[src/rtl/iiitb_shreg_pkg.sv]
// Shared types and the shift helper for the iiitb universal shift register.
// Optional parity output on the top is enabled with IIITB_SHREG_PARITY_EN.
package iiitb_shreg_pkg;

    typedef enum logic [2:0] {
        MODE_HOLD    = 3'd0,
        MODE_LOAD    = 3'd1,
        MODE_SHL     = 3'd2,
        MODE_SHR     = 3'd3,
        MODE_ROL     = 3'd4,
        MODE_ROR     = 3'd5,
        MODE_BURST_L = 3'd6,
        MODE_BURST_R = 3'd7
    } mode_e;

    typedef enum logic {
        ST_IDLE  = 1'b0,
        ST_BURST = 1'b1
    } state_e;

    // The helper works on a fixed-size container; WIDTH must not exceed SHREG_MAX_W.
    localparam int SHREG_MAX_W = 64;
    localparam int SHREG_IDX_W = 6;

    // One-bit shift of value[msb:0]; bits above msb in the result are don't-care.
    function automatic logic [SHREG_MAX_W-1:0] shreg_shift(
        input logic [SHREG_MAX_W-1:0] value,
        input logic [SHREG_IDX_W-1:0] msb,
        input logic                   left,
        input logic                   rotate,
        input logic                   fill
    );
        logic [SHREG_MAX_W-1:0] res;
        logic                   end_bit;
        end_bit = rotate ? (left ? value[msb] : value[0]) : fill;
        if (left) begin
            res    = {value[SHREG_MAX_W-2:0], 1'b0};
            res[0] = end_bit;
        end else begin
            res      = {1'b0, value[SHREG_MAX_W-1:1]};
            res[msb] = end_bit;
        end
        return res;
    endfunction

endpackage

[src/rtl/iiitb_shreg_burst_ctl.sv]
// Burst sequencer: clamps the shift count, runs one shift per cycle, and
// generates busy/done plus the shift strobe and direction for the datapath.
module iiitb_shreg_burst_ctl
    import iiitb_shreg_pkg::*;
#(
    parameter int WIDTH = 8,
    parameter int CW    = $clog2(WIDTH + 1)
) (
    input  logic          clk,
    input  logic          clear,
    input  logic          en,
    input  mode_e         mode,
    input  logic [CW-1:0] shamt,
    output logic          shift_en,
    output logic          shift_left,
    output logic          busy,
    output logic          done,
    output state_e        state
);

    logic [CW-1:0] n;
    logic [CW-1:0] rem;
    logic          dir_q;
    logic          start;

    always_comb begin
        n          = (shamt > CW'(WIDTH)) ? CW'(WIDTH) : shamt;
        start      = en && (state == ST_IDLE) &&
                     ((mode == MODE_BURST_L) || (mode == MODE_BURST_R));
        // The accepting edge already performs the first shift.
        shift_en   = (state == ST_BURST) || (start && (n != '0));
        shift_left = (state == ST_BURST) ? dir_q : (mode == MODE_BURST_L);
    end

    assign busy = (state == ST_BURST);

    always_ff @(posedge clk or negedge clear) begin
        if (!clear) begin
            state <= ST_IDLE;
            rem   <= '0;
            dir_q <= 1'b0;
            done  <= 1'b0;
        end else begin
            case (state)
                ST_IDLE: begin
                    done <= 1'b0;
                    if (start) begin
                        dir_q <= (mode == MODE_BURST_L);
                        if (n > CW'(1)) begin
                            state <= ST_BURST;
                            rem   <= n - CW'(1);
                        end else begin
                            done <= 1'b1;
                        end
                    end
                end
                ST_BURST: begin
                    rem <= rem - CW'(1);
                    if (rem == CW'(1)) begin
                        state <= ST_IDLE;
                        done  <= 1'b1;
                    end
                end
            endcase
        end
    end

endmodule

[src/rtl/iiitb_univ_shreg.sv]
// WIDTH-bit universal register: hold, load, shift/rotate both ways, serial I/O, bursts.
// Define IIITB_SHREG_PARITY_EN to add the registered even-parity output.
module iiitb_univ_shreg
    import iiitb_shreg_pkg::*;
#(
    parameter int WIDTH = 8,
    parameter int CW    = $clog2(WIDTH + 1)
) (
    input  logic             clk,
    input  logic             clear,
    input  logic             en,
    input  logic [2:0]       mode,
    input  logic [WIDTH-1:0] pi,
    input  logic             sin_l,
    input  logic             sin_r,
    input  logic [CW-1:0]    shamt,
    output logic [WIDTH-1:0] po,
    output logic             sout_l,
    output logic             sout_r,
    output logic             busy,
    output logic             done
`ifdef IIITB_SHREG_PARITY_EN
    ,
    output logic             parity
`endif
);

    // Command handshake: en is a strobe qualified by busy. A command is taken on
    // the rising edge where en=1 and busy=0; while busy=1 all command inputs are
    // ignored. done pulses for one cycle after the last burst shift, and a new
    // command may be presented in that same cycle.

    localparam logic [SHREG_IDX_W-1:0] MSB = SHREG_IDX_W'(WIDTH - 1);

    mode_e                  cmd;
    state_e                 state;
    logic                   shift_en;
    logic                   shift_left;
    logic                   accept;
    logic                   do_sh;
    logic                   sh_dir;
    logic                   sh_rot;
    logic                   sh_fill;
    logic [SHREG_MAX_W-1:0] po_ext;
    logic [SHREG_MAX_W-1:0] sh_res;
    logic [WIDTH-1:0]       po_nxt;
    logic                   unused_hi;

    assign cmd    = mode_e'(mode);
    assign accept = en && (state == ST_IDLE);

    iiitb_shreg_burst_ctl #(
        .WIDTH (WIDTH),
        .CW    (CW)
    ) u_ctl (
        .clk        (clk),
        .clear      (clear),
        .en         (en),
        .mode       (cmd),
        .shamt      (shamt),
        .shift_en   (shift_en),
        .shift_left (shift_left),
        .busy       (busy),
        .done       (done),
        .state      (state)
    );

    always_comb begin
        do_sh   = 1'b0;
        sh_dir  = 1'b0;
        sh_rot  = 1'b0;
        sh_fill = 1'b0;
        if (shift_en) begin
            do_sh   = 1'b1;
            sh_dir  = shift_left;
            sh_fill = shift_left ? sin_r : sin_l;
        end else if (accept) begin
            case (cmd)
                MODE_SHL: begin do_sh = 1'b1; sh_dir = 1'b1; sh_fill = sin_r; end
                MODE_SHR: begin do_sh = 1'b1; sh_fill = sin_l; end
                MODE_ROL: begin do_sh = 1'b1; sh_dir = 1'b1; sh_rot = 1'b1; end
                MODE_ROR: begin do_sh = 1'b1; sh_rot = 1'b1; end
                default: ;
            endcase
        end

        po_ext             = '0;
        po_ext[WIDTH-1:0]  = po;
        sh_res             = shreg_shift(po_ext, MSB, sh_dir, sh_rot, sh_fill);

        po_nxt = po;
        if (do_sh)
            po_nxt = sh_res[WIDTH-1:0];
        else if (accept && (cmd == MODE_LOAD))
            po_nxt = pi;
    end

    // Bits of the helper's container above MSB carry no information.
    assign unused_hi = ^sh_res;

    always_ff @(posedge clk or negedge clear) begin
        if (!clear)
            po <= '0;
        else
            po <= po_nxt;
    end

    assign sout_l = po[WIDTH-1];
    assign sout_r = po[0];

`ifdef IIITB_SHREG_PARITY_EN
    always_ff @(posedge clk or negedge clear) begin
        if (!clear)
            parity <= 1'b0;
        else
            parity <= ^po_nxt;
    end
`endif

endmodule

[config.mk]
export PLATFORM = ihp-sg13g2
export DESIGN_NAME = iiitb_univ_shreg
export DESIGN_NICKNAME = d
export VERILOG_FILES = /design/src/rtl/iiitb_shreg_pkg.sv /design/src/rtl/iiitb_shreg_burst_ctl.sv /design/src/rtl/iiitb_univ_shreg.sv
export SDC_FILE = /design/constraint.sdc
export NUM_CORES = 1
export LEC_CHECK = 0
export BUFFER_PORTS_ARGS = -buffer_cell sg13g2_buf_2
export CAP_MARGIN = 0
export CORE_AREA = 20 20 83 86
export DETAILED_ROUTE_END_ITERATION = 7
export DIE_AREA = 0 0 103 106
export PLACE_DENSITY = 0.8
export SLEW_MARGIN = 20
export SYNTH_ARGS = -nofsm -noshare
export SYNTH_HDL_FRONTEND = slang
export SYNTH_SLANG_ARGS = --single-unit
[constraint.sdc]
create_clock -name clk -period 3.07 [get_ports clk]
set_clock_uncertainty 0.15 [all_clocks]
set_input_delay 0.614 -clock clk [delete_from_list [all_inputs] [get_ports clk]]
set_output_delay 0.614 -clock clk [all_outputs]
set_load 0.01 [all_outputs]
Yosys cells after proc, flatten, opt, wreduce, memory -nomap -nowiden:

Cells that the tools add are included.

* flip-flop bits (word level): 15
* bits of input ports: 20
* output and inout port bits: 12
* word-level logic and storage cells: 65

* add/sub/neg operators: 2
* $lt $le $gt $ge: 2
* equal/unequal tests: 11
* muxes and demuxes: 31
* bitwise operators: 1
* reduce and logical (&&, ||, !) cells: 13

Operators with widths (number)
* 2-to-1 mux 8 bit: 3
* 2-to-1 mux 1 bit: 21
* == test 3 bit, second input constant: 4
* 2-to-1 mux 4 bit: 3
* one-hot mux 4 bit (2 select lines): 1
* subtractor 4 x 1 -> 4 bit, second input constant: 2
* == test 3 x 2 -> 1 bit, second input constant: 2
* one-hot mux 1 bit (2 select lines): 3
* == test 4 x 1 -> 1 bit, second input constant: 1
* greater-than comparator 4 x 1 -> 1 bit, second input constant: 1
* greater-than comparator 4 bit, second input constant: 1
* logical AND 1 bit: 4
* != test 2 x 1 -> 1 bit, second input constant: 2
* AND reduction 2 bit: 2
* nonzero test 4 bit: 1
* OR reduction 2 bit: 2
* OR reduction 4 bit: 1
* == test 3 x 1 -> 1 bit, second input constant: 1
* logical OR 1 bit: 2
* != test 2 bit, second input constant: 1
* nonzero test 2 bit: 1
* NOT 1 bit: 1

Depth between registers and ports, before layout:

Gate-level depths: netlist of run 1.

* depth after elaboration: 10
* gate-level depth with buffers: 8
* depth with buffers taken out: 6

Hierarchy:

From an unflattened synthesis of run 1, not the netlist that was laid out.

* cells, all modules: 134
* area, all modules: 1926.6 um2

By module, submodules not included
* iiitb_univ_shreg: times used 1, cells an instance 79, area an instance 1139.3 um2, sequential area each 391.9 um2
* iiitb_shreg_burst_ctl: times used 1, cells an instance 55, area an instance 787.3 um2, sequential area each 342.9 um2

Worst setup path after synthesis of run 1:

Ideal clock, no wire load.

* kind: input port to flip-flop
* start point: input port shamt[2]
* end point: register po[7]
* arrival time: 1348 ps
* path slack: 1444 ps
* cell stages on the path: 8
* path buffers: 2
* path through: or4_1 a21oi_2 o21ai_1 buf_4 buf_16 nor3_2 a21oi_1 a22oi_1

* cells in the longest elaborated chain, start to end: 10
* elaborated cells on any way between the ends: 14
* classes of those cells: 1 x order compare; 9 x mux; 4 x reduce/logical

Ends and longest elaborated chain
* start, declared: RTL line iiitb_univ_shreg.sv:16 `input logic [CW-1:0] shamt,`
* greater-than comparator 4 bit: RTL line iiitb_shreg_burst_ctl.sv:27 `n = (shamt > CW'(WIDTH)) ? CW'(WIDTH) : shamt;`
* 2-to-1 mux 4 bit *: RTL line iiitb_shreg_burst_ctl.sv:27
* nonzero test 4 bit *: RTL line iiitb_shreg_burst_ctl.sv:31 `shift_en = (state == ST_BURST) || (start && (n != '0));`
* logical AND 1 bit *: RTL line iiitb_shreg_burst_ctl.sv:31
* logical OR 1 bit *: RTL line iiitb_shreg_burst_ctl.sv:31
* 2-to-1 mux 1 bit: RTL line iiitb_univ_shreg.sv:73 `if (shift_en) begin`
* 2-to-1 mux 1 bit (2 in series): RTL line iiitb_shreg_pkg.sv:35 `end_bit = rotate ? (left ? value[msb] : value[0]) : fill;`
* 2-to-1 mux 8 bit: RTL line iiitb_shreg_pkg.sv:36 `if (left) begin`
* 2-to-1 mux 8 bit: RTL line iiitb_univ_shreg.sv:92 `if (do_sh)`
* end signal, assigned: RTL line iiitb_univ_shreg.sv:105 `po <= po_nxt;`
* end, declared: RTL line iiitb_univ_shreg.sv:17 `output logic [WIDTH-1:0] po,`

Every way passes the cells marked *; elsewhere a longest branch is shown, timed or not.
A chain may end at the register's enable or synchronous reset.

Worst setup path in the final report of run 1:

* start point: input port mode[1]
* end point: register po[1]

* cells in the longest elaborated chain, start to end: 8
* elaborated cells on any way between the ends: 24
* classes of those cells: 7 x eq/ne; 9 x mux; 8 x reduce/logical

Ends and longest elaborated chain
* start, declared: RTL line iiitb_univ_shreg.sv:12 `input logic [2:0] mode,`
* branches (longest 8 deep; another with 2-to-1 mux 8 bit)

Several ways; the timed one is not identified.

==> results of run 1 <==
==> power groups by stage <==
stage	clock network [mW]	logic (mW)	registers, mW
CTS	0.0791	0.375	0.466
detailed placement	0	0.372	0.469
global route	0.0897	0.421	0.476
finish	0.0771	0.374	0.467
global placement	0	0.361	0.467
floorplan	0	0.269	0.466
==> area by class of cell <==
| type | count | area, sq um |
|---|---|---|
| Sequential cell | 15 | 735 |
| Clock inverter | 1 | 5.44 |
| Multi-Input combinational cell | 113 | 1110 |
| Timing Repair Buffer | 37 | 325 |
| Fill cell | 218 | 1500 |
| Inverter | 10 | 56.2 |
| Clock buffer | 5 | 45.4 |
==> path summary, 6_finish.rpt <==
path	startpoint	end	slack, ps
min in group asynchronous	clear	po[3]	520
min reg2reg	po[1]	po[1]	170
max	mode[1]	po[1]	1050
max reg2reg	u_ctl.busy	po[1]	1330
min	po[1]	po[1]	170
max in group asynchronous	clear	u_ctl.rem[0]	1950
==> critical path, delay by kind of cell <==
family / cells / cell delay, ps
compound gates: 5 / 700
buf+inv: 3 / 460
simple gates: 1 / 170
==> flip-flops by register name, summed over array words and instances (netlist names) <==
name	count
u_ctl.done	1
u_ctl.rem	4
po	8
u_ctl.busy	1
u_ctl.dir_q	1
==> stage by stage <==
step	area [sq um]	utilization (%)	instances	hold slack (ps)	total power, mW
global route	2270	60.2	181	191	0.986
finish	2270	60.2	181	170	0.919
CTS	2270	60.2	181	171	0.920
global placement	2220	58.9	175	149	0.828
floorplan	2010	-	145	138	0.735
detailed placement	2220	58.9	175	156	0.841
==> logic make-up after synthesis <==
family	count (synthesis)
AOI/OAI and AO/OA	54
and+or+nand+nor	54
buffers and inverters	17
DFF	15
xor gates and xnor gates	4
muxes	1
==> per-layer routing <==
layer	up-vias	share of wire, %	global-route usage [%]
Metal4	0	2.6	0
Metal1	591	-	-
Metal5	-	0	0
Metal2	559	54	15.4
Metal3	32	43	8.92
==> Yosys cell counts <==
cell type	count
sg13g2_and3_1	4
sg13g2_inv_1	9
sg13g2_nand3_1	1
sg13g2_a21oi_2	1
sg13g2_buf_16	1
sg13g2_dfrbpq_1	15
sg13g2_a221oi_1	2
sg13g2_nor3_1	5
sg13g2_or2_1	3
sg13g2_xor2_1	4
sg13g2_a21o_1	2
sg13g2_nand3b_1	4
sg13g2_and2_1	5
sg13g2_mux2_1	1
sg13g2_o21ai_1	31
sg13g2_buf_2	1
sg13g2_a21oi_1	11
sg13g2_nor2b_1	3
sg13g2_nand2b_1	2
sg13g2_or4_1	1
sg13g2_nand2_1	17
sg13g2_a22oi_1	7
sg13g2_nor2_1	6
sg13g2_buf_4	3
sg13g2_buf_1	2
sg13g2_inv_2	1
sg13g2_nor3_2	3
==> results.md, run 1 <==
* Result of the run: finished clean
* Metal3 WL post-DR at approximately 1.9 mm
* Number of hold-slack violations in the final timing report at 0
* Upper clock frequency limit at between 400 and 500 MHz
* Critical path data arrival time at between 1500 and 2000 ps
* # nets final at approximately 200
* Number of antenna diodes at 0
* Synthesized area divided by synthesized cell count at around 14 sq um
* Sequential element share of the synthesized area at 36.6%
* Peak supply drop at 9920 uV
* Slew Viols, Final at 0
* Number of H-tree branching levels at 2
* DIE AREA at between 10000 and 15000 sq um
* Post-detailed-routing wire length at between 4 and 5 mm
* Max-fanout violation count at 0
* Classification of the worst setup path: in -> reg
* Number of tap cells inserted at 0
* Clock-pin slew on the worst setup and hold paths at about 50 ps
* Clock Latency Late Sink at 190 ps
* Pleak at slightly above 100 nW
* Clock network fraction of total power at 8.4%
* Simple-gate portion of the synthesized area at 25.1%
* Most frequent cells in the layout: 36 x sg13g2_buf_2, 31 x sg13g2_o21ai_1, 17 x sg13g2_nand2_1
* Max Root-Sink Buffers at 2
* First DRT Iteration DRCs at 89
* Number of global-route vias before repair at around 1100
* Pwr dens at 404 nW/um^2
* Wire length per cell after detailed routing at around 24 microns
* Crit path setup slack, layout at around 1100 ps
* Initial core utilization at roughly 53%
* Startpoint type of the worst setup path: input pin
* Width of the die at between 100 and 150 microns
* Compound-Gate Fraction of Synth Area at about a quarter
* First-pass iteration count of the detailed router at 4
* Post-synthesis cell type count at 27
* Total I/O pin count at 32
* Clock tree from TritonCTS: built
* Internal power contribution at ~0.60 mW
* Remaining routing DRC violations at 0
* Gates resized, CTS repair at 0
* Transition time at the pin with the least slew margin at 387 ps
* Count of final setup violators at 0
* Total routed wire length on the Metal2 layer at 2.35 mm
* Pre-CTS worst setup slack at slightly above 900 ps
* Total routing usage reported by global routing at about 5.8%
* CP Cell Sequence: buf_2 > and3_1 > a21oi_2 > o21ai_1 > buf_1 > buf_1 > o21ai_1 > a21oi_1 > o21ai_1
* Share of cells above drive strength 1 at a little under a quarter
* Global route total overflow at 0
* Number of hold buffers added after CTS at 0
* Number of antenna violations at the first check in global routing at 0
* Number of warnings issued by yosys at 1
* Remaining max-slew budget at the tightest pin at between 80% and 90%
* Gate power share at 40.7%
* Std cell rows at 16
* Die span in y at around 110 microns
* Area inside the core boundary at between 3000 and 4000 sq um
* Hold Crit Class: reg -> reg
* Most frequent standard cell in the layout excluding fill and tap cells: sg13g2_buf_2
* Number of setup buffers added after CTS at 0
* Number of buffers created by CTS at 5
* Maximum fanout count along the critical path at 8
* XOR/XNOR Fraction of Synth Area at 2.89%
* First-pass GRT wire length at just under 7 mm
* Sink Count at 15
* Dominant combinational cell family by area after synthesis: compound AO/OA/AOI/OAI gates
* Area growth, synth to finish at 13.1%
* Max-cap violations at 0
* Final worst-path cycle share at between 60% and 70%
* Drt via density at roughly 6.5
* Post-Syn Area at roughly 2000 sq um
* Unrepaired setup endpoints after global routing: no
* RD Place Congestion at approximately 0.53
* Library cell with the largest summed area after synthesis: sg13g2_dfrbpq_1
* Leading cell types by total area after synthesis: sg13g2_dfrbpq_1 37%, sg13g2_o21ai_1 14%, sg13g2_nand2_1 6.1%
* CTS root buffer: sg13g2_buf_2
* Residual antenna-violating net count after detailed routing at 0
* Switching power summed over all nets at roughly 0.32 mW
* Share of the synthesized area in the top cell type at 36.6%
* Post-synthesis sequential element count at 15
* Flop pwr share at between 50% and 60%
* Final Critical Period at roughly 2000 ps
* Vias at 1182
* Worst reg2reg path depth at 8
* Pin count of the biggest net entering global routing at 9
* Hold depth at 2
* Dpl hpwl at between 3 and 4 mm
* Post-synthesis mux area share at 0.903%
* Synthesized Nets at around 170
* Switching share of power at a little over a third
* Worst path slowest cell: sg13g2_o21ai_1
* Critical path's largest stage delay at between 300 and 400 ps
* Metal4 Routed Length at 114 microns
* Required time reported for the critical path endpoint at around 3000 ps
* Buffers on Ports at 31
* Most Frequent Cell on Critical Path: sg13g2_o21ai_1
* Cell count after synthesis at around 150
* Critical Path End Type: flop
* Setup TNS after final layout at 0 ps
Note: power is estimated with default switching activity, not from simulation.
==> run 2: changes to the inputs <==
--- a/config.mk
+++ b/config.mk
@@ -7,10 +7,10 @@
 export LEC_CHECK = 0
 export BUFFER_PORTS_ARGS = -buffer_cell sg13g2_buf_2
 export CAP_MARGIN = 0
-export CORE_AREA = 20 20 83 86
+export CORE_MARGIN = 20
+export CORE_UTILIZATION = 49
 export DETAILED_ROUTE_END_ITERATION = 7
-export DIE_AREA = 0 0 103 106
-export PLACE_DENSITY = 0.8
+export PLACE_DENSITY = 0.79
 export SLEW_MARGIN = 20
 export SYNTH_ARGS = -nofsm -noshare
 export SYNTH_HDL_FRONTEND = slang
==> constraint.sdc (replaced) <==
create_clock -name clk -period 1.8 [get_ports clk]
set_clock_uncertainty 0.15 [all_clocks]
set_input_delay 0.36 -clock clk [delete_from_list [all_inputs] [get_ports clk]]
set_output_delay 0.36 -clock clk [all_outputs]
set_load 0.01 [all_outputs]
==> run 2 against run 1 <==
Against the previous run: clock power grew 73%; hold slack gained 4.2 ps; die area shrank 0.84%; sequential power grew 71%; non-clock buffer count is the same; global-route usage grew 0.069 points; clock-buffer cell count is the same; sequential cell count is the same; combinational power grew 74%; power grew 72%; first-iteration DRC count grew 40%; setup slack lost 680 ps.
==> results.md, run 2 (synthesized netlist as in run 1, its figures left out) <==
* Largest registers ranked by flip-flop count: po: 8 flops, u_ctl.rem: 4 flops
* Total routing usage reported by global routing at 5.90% (+0.069 points)
* Most flops, register: po
* RD Place Congestion at 0.504 (-5.4%)
* Number of buffers created by CTS at 5 (unchanged)
* Vias at 1130 (-4.4%)
* DIE AREA at 10800 sq um (-0.84%)
* Pwr dens at 691 nW/um^2 (+71%)
* Number of hold buffers added after CTS at 0 (unchanged)
* Critical path's largest stage delay at 260 ps (-70 ps)
* Clock tree from TritonCTS: built
* Setup TNS after final layout at 0 ps (unchanged)
* Critical Path End Type: flop
* Most frequent standard cell in the layout excluding fill and tap cells: sg13g2_buf_2
* Transition time at the pin with the least slew margin at 282 ps (-105 ps)
* Startpoint type of the worst setup path: flop
* Max-cap violations at 0 (unchanged)
* Area growth, synth to finish at 13.9%
* Most Frequent Cell on Critical Path: sg13g2_a22oi_1
* Width of the die at 104 microns (+1.0%)
* Final Critical Period at 1430 ps
* Classification of the worst setup path: reg -> reg
* Peak supply drop at 4680 uV (-53%)
* CP Cell Sequence: nor2_1 > a22oi_1 > o21ai_1 > buf_1 > nor3_2 > a21oi_1 > a22oi_1
* Number of antenna diodes at 0 (unchanged)
* Cell Area, Placed at 2240 sq um (+0.73%)
* Pin count of the biggest net entering global routing at 9 (unchanged)
* Hold Crit Class: reg -> reg
* Global route total overflow at 0 (unchanged)
* Final core occ at 59.3% (-0.94 points)
* Die span in y at 104 microns (-1.8%)
* Final Cell Area at 2290 sq um (+0.72%)
* Area inside the core boundary at 3860 sq um (+2.3%)
* Pleak at 108 nW (+5.2%)
* Residual antenna-violating net count after detailed routing at 0 (unchanged)
* Gates resized, CTS repair at 0 (unchanged)
* Dpl hpwl at 3.42 mm (-2.7%)
* Remaining max-slew budget at the tightest pin at 88.8% (+4.2 points)
* Number of H-tree branching levels at 2 (unchanged)
* Max reg flops at 8 (unchanged)
* Result of the run: finished clean
* Buffers on Ports at 31 (unchanged)
* First-pass GRT wire length at 6.94 mm (+0.83%)
* Metal4 Routed Length at 141 microns (+24%)
* Total of fill cells in the finished design at 225 (+3.2%)
* Critical path data arrival time at 1350 ps (-590 ps)
* Sum of buffers and inverters on the critical path at 1 (-2)
* Initial core utilization at 52.1% (-1.2 points)
* Final worst-path cycle share at approximately 80%
* Upper clock frequency limit at about 700 MHz
* Metal3 WL post-DR at 1.79 mm (-5.4%)
* Std cell rows at 16 (unchanged)
* Total routed wire length on the Metal2 layer at 2.32 mm (-1.2%)
* Number of global-route vias before repair at 1127 (-1.7%)
* Number of tap cells inserted at 0 (unchanged)
* Sink Count at 15 (unchanged)
* First-pass iteration count of the detailed router at 4 (unchanged)
* Remaining routing DRC violations at 0 (unchanged)
* Clock Latency Late Sink at 190 ps (about the same)
* Wire length per cell after detailed routing at 23.6 microns (-1.7%)
* CTS root buffer: sg13g2_buf_2
* Post-detailed-routing wire length at 4.27 mm (-1.7%)
* Maximum fanout count along the critical path at 8 (unchanged)
* Required time reported for the critical path endpoint at 1710 ps (-1280 ps)
* Count of final setup violators at 0 (unchanged)
* Share of cells above drive strength 1 at 23.2% (+0.55 points)
* Number of hold-slack violations in the final timing report at 0 (unchanged)
* Cell family with the largest share of critical-path delay: compound AO/OA/AOI/OAI gates
* Number of antenna violations at the first check in global routing at 0 (unchanged)
* Max-fanout violation count at 0 (unchanged)
* Most frequent cells in the layout: 36 x sg13g2_buf_2, 31 x sg13g2_o21ai_1, 17 x sg13g2_nand2_1
* Clock-pin slew on the worst setup and hold paths at 50 ps (about the same)
* Number of setup buffers added after CTS at 0 (unchanged)
* Unrepaired setup endpoints after global routing: no
* Hold WS at 174 ps (+4.20 ps)
* Total I/O pin count at 32 (unchanged)
* Max Root-Sink Buffers at 2 (unchanged)
* Drt via density at 6.24 (-4.4%)
* Worst path slowest cell: sg13g2_dfrbpq_1
* Slew Viols, Final at 0 (unchanged)
* First DRT Iteration DRCs at 125 (+40%)
* # nets final at 202 (unchanged)
run 2: cell count changes in the layout (fill, tap and decap cells not counted):
cell | before | now
sg13g2_buf_8 | 0 | 1
sg13g2_buf_1 | 6 | 5
run 2: tightest hold or removal path: stages, from the launching register on:
cell             delay, ps
sg13g2_dfrbpq_1        210
sg13g2_nand2_1          40
sg13g2_o21ai_1          40
run 2: worst paths after layout:
kind,start,to,slack (ps),depth (start not counted)
worst min-delay path,po[3],po[3],170,2
min in group asynchronous,clear,po[3],270,1
worst min register to register,po[3],po[3],170,2
max in group asynchronous,clear,u_ctl.rem[0],930,2
worst max-delay path,u_ctl.busy,po[0],370,7
worst max register to register,u_ctl.busy,po[0],370,7
run 2: cell type report:
cell class / instances / area [sq um] / share of cell area, %
multi-input cells: 113 / 1110 / 48.3
repair buffers: 37 / 341 / 14.9
inverters: 10 / 56.2 / 2.46
clock buffers: 5 / 45.4 / 1.98
clock inverters: 1 / 5.44 / 0.238
flip-flops and latches: 15 / 735 / 32.1
run 2: metrics by stage:
step	worst slack, ps	total power [mW]	std cells
after floorplan	428	1.25	145
after global placement	218	1.42	175
after detailed placement	192	1.45	175
after CTS	388	1.59	181
after global routing	245	1.71	181
final	368	1.58	181
run 2: metal layers:
metal   global-route usage, %  up-vias  part of all wire [%]
Metal2                   16.6      497                    54
Metal5                      0        -                  0.59
Metal1                      -      589                     -
Metal3                   8.17       41                    42
Metal4                      0        3                   3.3
run 2: report_power, final:
| part | switching, mW | internal [mW] |
|---|---|---|
| sequential | 0.113 | 0.686 |
| clock | 0.0762 | 0.0565 |
| combinational | 0.365 | 0.286 |
==> run 3: changes to the inputs <==
==> constraint.sdc (replaced) <==
create_clock -name clk -period 1.2 [get_ports clk]
set_clock_uncertainty 0.15 [all_clocks]
set_input_delay 0.24 -clock clk [delete_from_list [all_inputs] [get_ports clk]]
set_output_delay 0.24 -clock clk [all_outputs]
set_load 0.01 [all_outputs]
==> run 3 against run 2 <==
Against the previous run: largest power group unchanged; first-iteration DRC count shrank 39%; global-route usage rose by 0.34 points; sequential share of layout area shrank 4.5 points; design area rose by 17%; the run now ends with setup timing unresolved; critical endpoint is now po[7]; die area stayed put; hold slack worse by 38 ps; utilization is 9.9 points higher; critical path type is now in -> reg; power grew 62%; critical path depth up 2; clock power is 56% higher; via count increased by 19%; routed wire length is 11% higher.
==> results.md, run 3 (synthesized netlist as in run 1, its figures left out) <==
* Pwr dens at 960 nW/um^2 (+39%)
* Global route total overflow at 0 (unchanged)
* Drt via density at 5.99 (-4.1%)
* Width of the die at 104 microns (unchanged)
* Number of antenna diodes at 0 (unchanged)
* RD Place Congestion at 0.502 (-0.48%)
* Area inside the core boundary at 3860 sq um (unchanged)
* Critical Path End Type: flop
* Share of cells above drive strength 1 at 26.3% (+3.1 points)
* Clock tree from TritonCTS: built
* Remaining routing DRC violations at 0 (unchanged)
* First-pass iteration count of the detailed router at 4 (unchanged)
* CTS root buffer: sg13g2_buf_2
* Pleak at 87.7 nW (-19%)
* Result of the run: finished, violations left
* Slew Viols, Final at 0 (unchanged)
* Largest registers ranked by flip-flop count: po: 8 flops, u_ctl.rem: 4 flops
* Upper clock frequency limit at 811 MHz
* Number of tap cells inserted at 0 (unchanged)
* Std cell rows at 16 (unchanged)
* Final Critical Period at ~1200 ps
* Worst path slowest cell: sg13g2_or4_1
* Most flops, register: po
* Hold WS at 137 ps (-37.6 ps)
* Total of fill cells in the finished design at 216 (-4.0%)
* Pin count of the biggest net entering global routing at 9 (unchanged)
* Critical path's largest stage delay at 240 ps (-20 ps)
* Critical path data arrival time at 1130 ps (-220 ps)
* Required time reported for the critical path endpoint at 1100 ps (-610 ps)
* Initial core utilization at 52.1% (unchanged)
* Pre-CTS worst setup slack at -214 ps (-406 ps)
* Max Root-Sink Buffers at 2 (unchanged)
* Number of antenna violations at the first check in global routing at 0 (unchanged)
* Startpoint type of the worst setup path: input pin
* Max-cap violations at 0 (unchanged)
* Number of hold-slack violations in the final timing report at 0 (unchanged)
* Total I/O pin count at 32 (unchanged)
* Violations in the final reports: setup timing
* Hold Crit Class: in -> reg
* Vias at 1341 (+19%)
* Classification of the worst setup path: in -> reg
* First DRT Iteration DRCs at 76 (-39%)
* Transition time at the pin with the least slew margin at 200 ps (-81.7 ps)
* Clock Latency Late Sink at 180 ps (about the same)
* Post-detailed-routing wire length at 4.75 mm (+11%)
* Number of global-route vias before repair at 1304 (+16%)
* Remaining max-slew budget at the tightest pin at 92.0% (+3.3 points)
* Worst-case register-to-register setup slack at -30 ps (-400 ps)
* Crit path setup slack, layout at -33.8 ps (-401 ps)
* CP Cell Sequence: buf_8 > or4_1 > a21oi_2 > o21ai_1 > buf_2 > buf_2 > nor3_2 > a21oi_2 > a22oi_1
* Most frequent standard cell in the layout excluding fill and tap cells: sg13g2_buf_2
* Peak supply drop at 12500 uV (+170%)
* Max reg flops at 8 (unchanged)
* Area growth, synth to finish at 32.9%
* Number of H-tree branching levels at 2 (unchanged)
* Unrepaired setup endpoints after global routing: yes
* Count of final setup violators at 9 (+9)
* Most frequent cells in the layout: 45 x sg13g2_buf_2, 36 x sg13g2_buf_1, 31 x sg13g2_o21ai_1
* # nets final at 245 (+21%)
* Maximum fanout count along the critical path at 4 (-4)
* Max-fanout violation count at 0 (unchanged)
* Total routing usage reported by global routing at 6.24% (+0.34 points)
* DIE AREA at 10800 sq um (unchanged)
* Number of buffers created by CTS at 5 (unchanged)
* Setup TNS after final layout at -194 ps (-194 ps)
* Die span in y at 104 microns (unchanged)
* Buffers on Ports at 31 (unchanged)
* Residual antenna-violating net count after detailed routing at 0 (unchanged)
* Sink Count at 15 (unchanged)
* Dpl hpwl at 3.80 mm (+11%)
* Wire length per cell after detailed routing at 21.2 microns (-10%)
* Clock-pin slew on the worst setup and hold paths at 50 ps (about the same)
* First-pass GRT wire length at 7.53 mm (+8.5%)
* Final worst-path cycle share at 103%
-- run 3: area by class of cell --
cell class	count	area [sq um]	area share, %
Clock buffer	5	45.4	1.70
Clock inverter	1	5.44	0.204
Inverter	10	59.9	2.24
Multi-Input combinational cell	113	1120	42.1
Sequential cell	15	737	27.6
Timing Repair Buffer	80	700	26.2
-- run 3: per-stage QoR --
| stage | cell area [sq um] | utilization (%) | instances | power, mW |
|---|---|---|---|---|
| after global placement | 2530 | 65.4 | 213 | 2.24 |
| final | 2670 | 69.2 | 224 | 2.57 |
| after detailed placement | 2530 | 65.4 | 213 | 2.28 |
| after global routing | 2670 | 69.2 | 224 | 2.74 |
| after floorplan | 2020 | - | 145 | 1.89 |
| after CTS | 2640 | 68.3 | 224 | 2.52 |
-- run 3: worst paths after layout --
path / startpoint / to / cells past startpoint
min: pi[0] / po[0] / 3
min in group asynchronous: clear / po[3] / 1
min reg2reg: po[3] / po[3] / 2
max in group asynchronous: clear / po[2] / 2
max: shamt[2] / po[7] / 9
max reg2reg: u_ctl.busy / po[0] / 8
-- run 3: layer usage --
| layer | wire length [microns] | up-vias | global-route usage [%] |
|---|---|---|---|
| Metal5 | 12 | - | 0 |
| Metal4 | 261 | 2 | 0.0911 |
| Metal3 | 1860 | 51 | 8.48 |
| Metal2 | 2620 | 610 | 17.7 |
| Metal1 | - | 678 | - |
-- run 3: power breakdown --
part	switching [mW]	total [mW]	internal, mW
clock network	0.122	0.207	0.0852
logic	0.618	1.17	0.557
registers	0.154	1.18	1.03
-- run 3: what timing repair did --
| item | 4_1_cts | 5_1_grt |
|---|---|---|
| pin swaps | 5 | 3 |
| hold buffers | 0 | 0 |
| setup buffers | 5 | 1 |
| setup endpoints to repair | 11 | 11 |
| resized for setup | 6 | 7 |
-- run 3: worst max-delay path, delay by kind of cell --
family,cells,cell delay (ps)
AO/OA/AOI/OAI,4,300
buffers and inverters,3,270
AND/OR/NAND/NOR,2,340
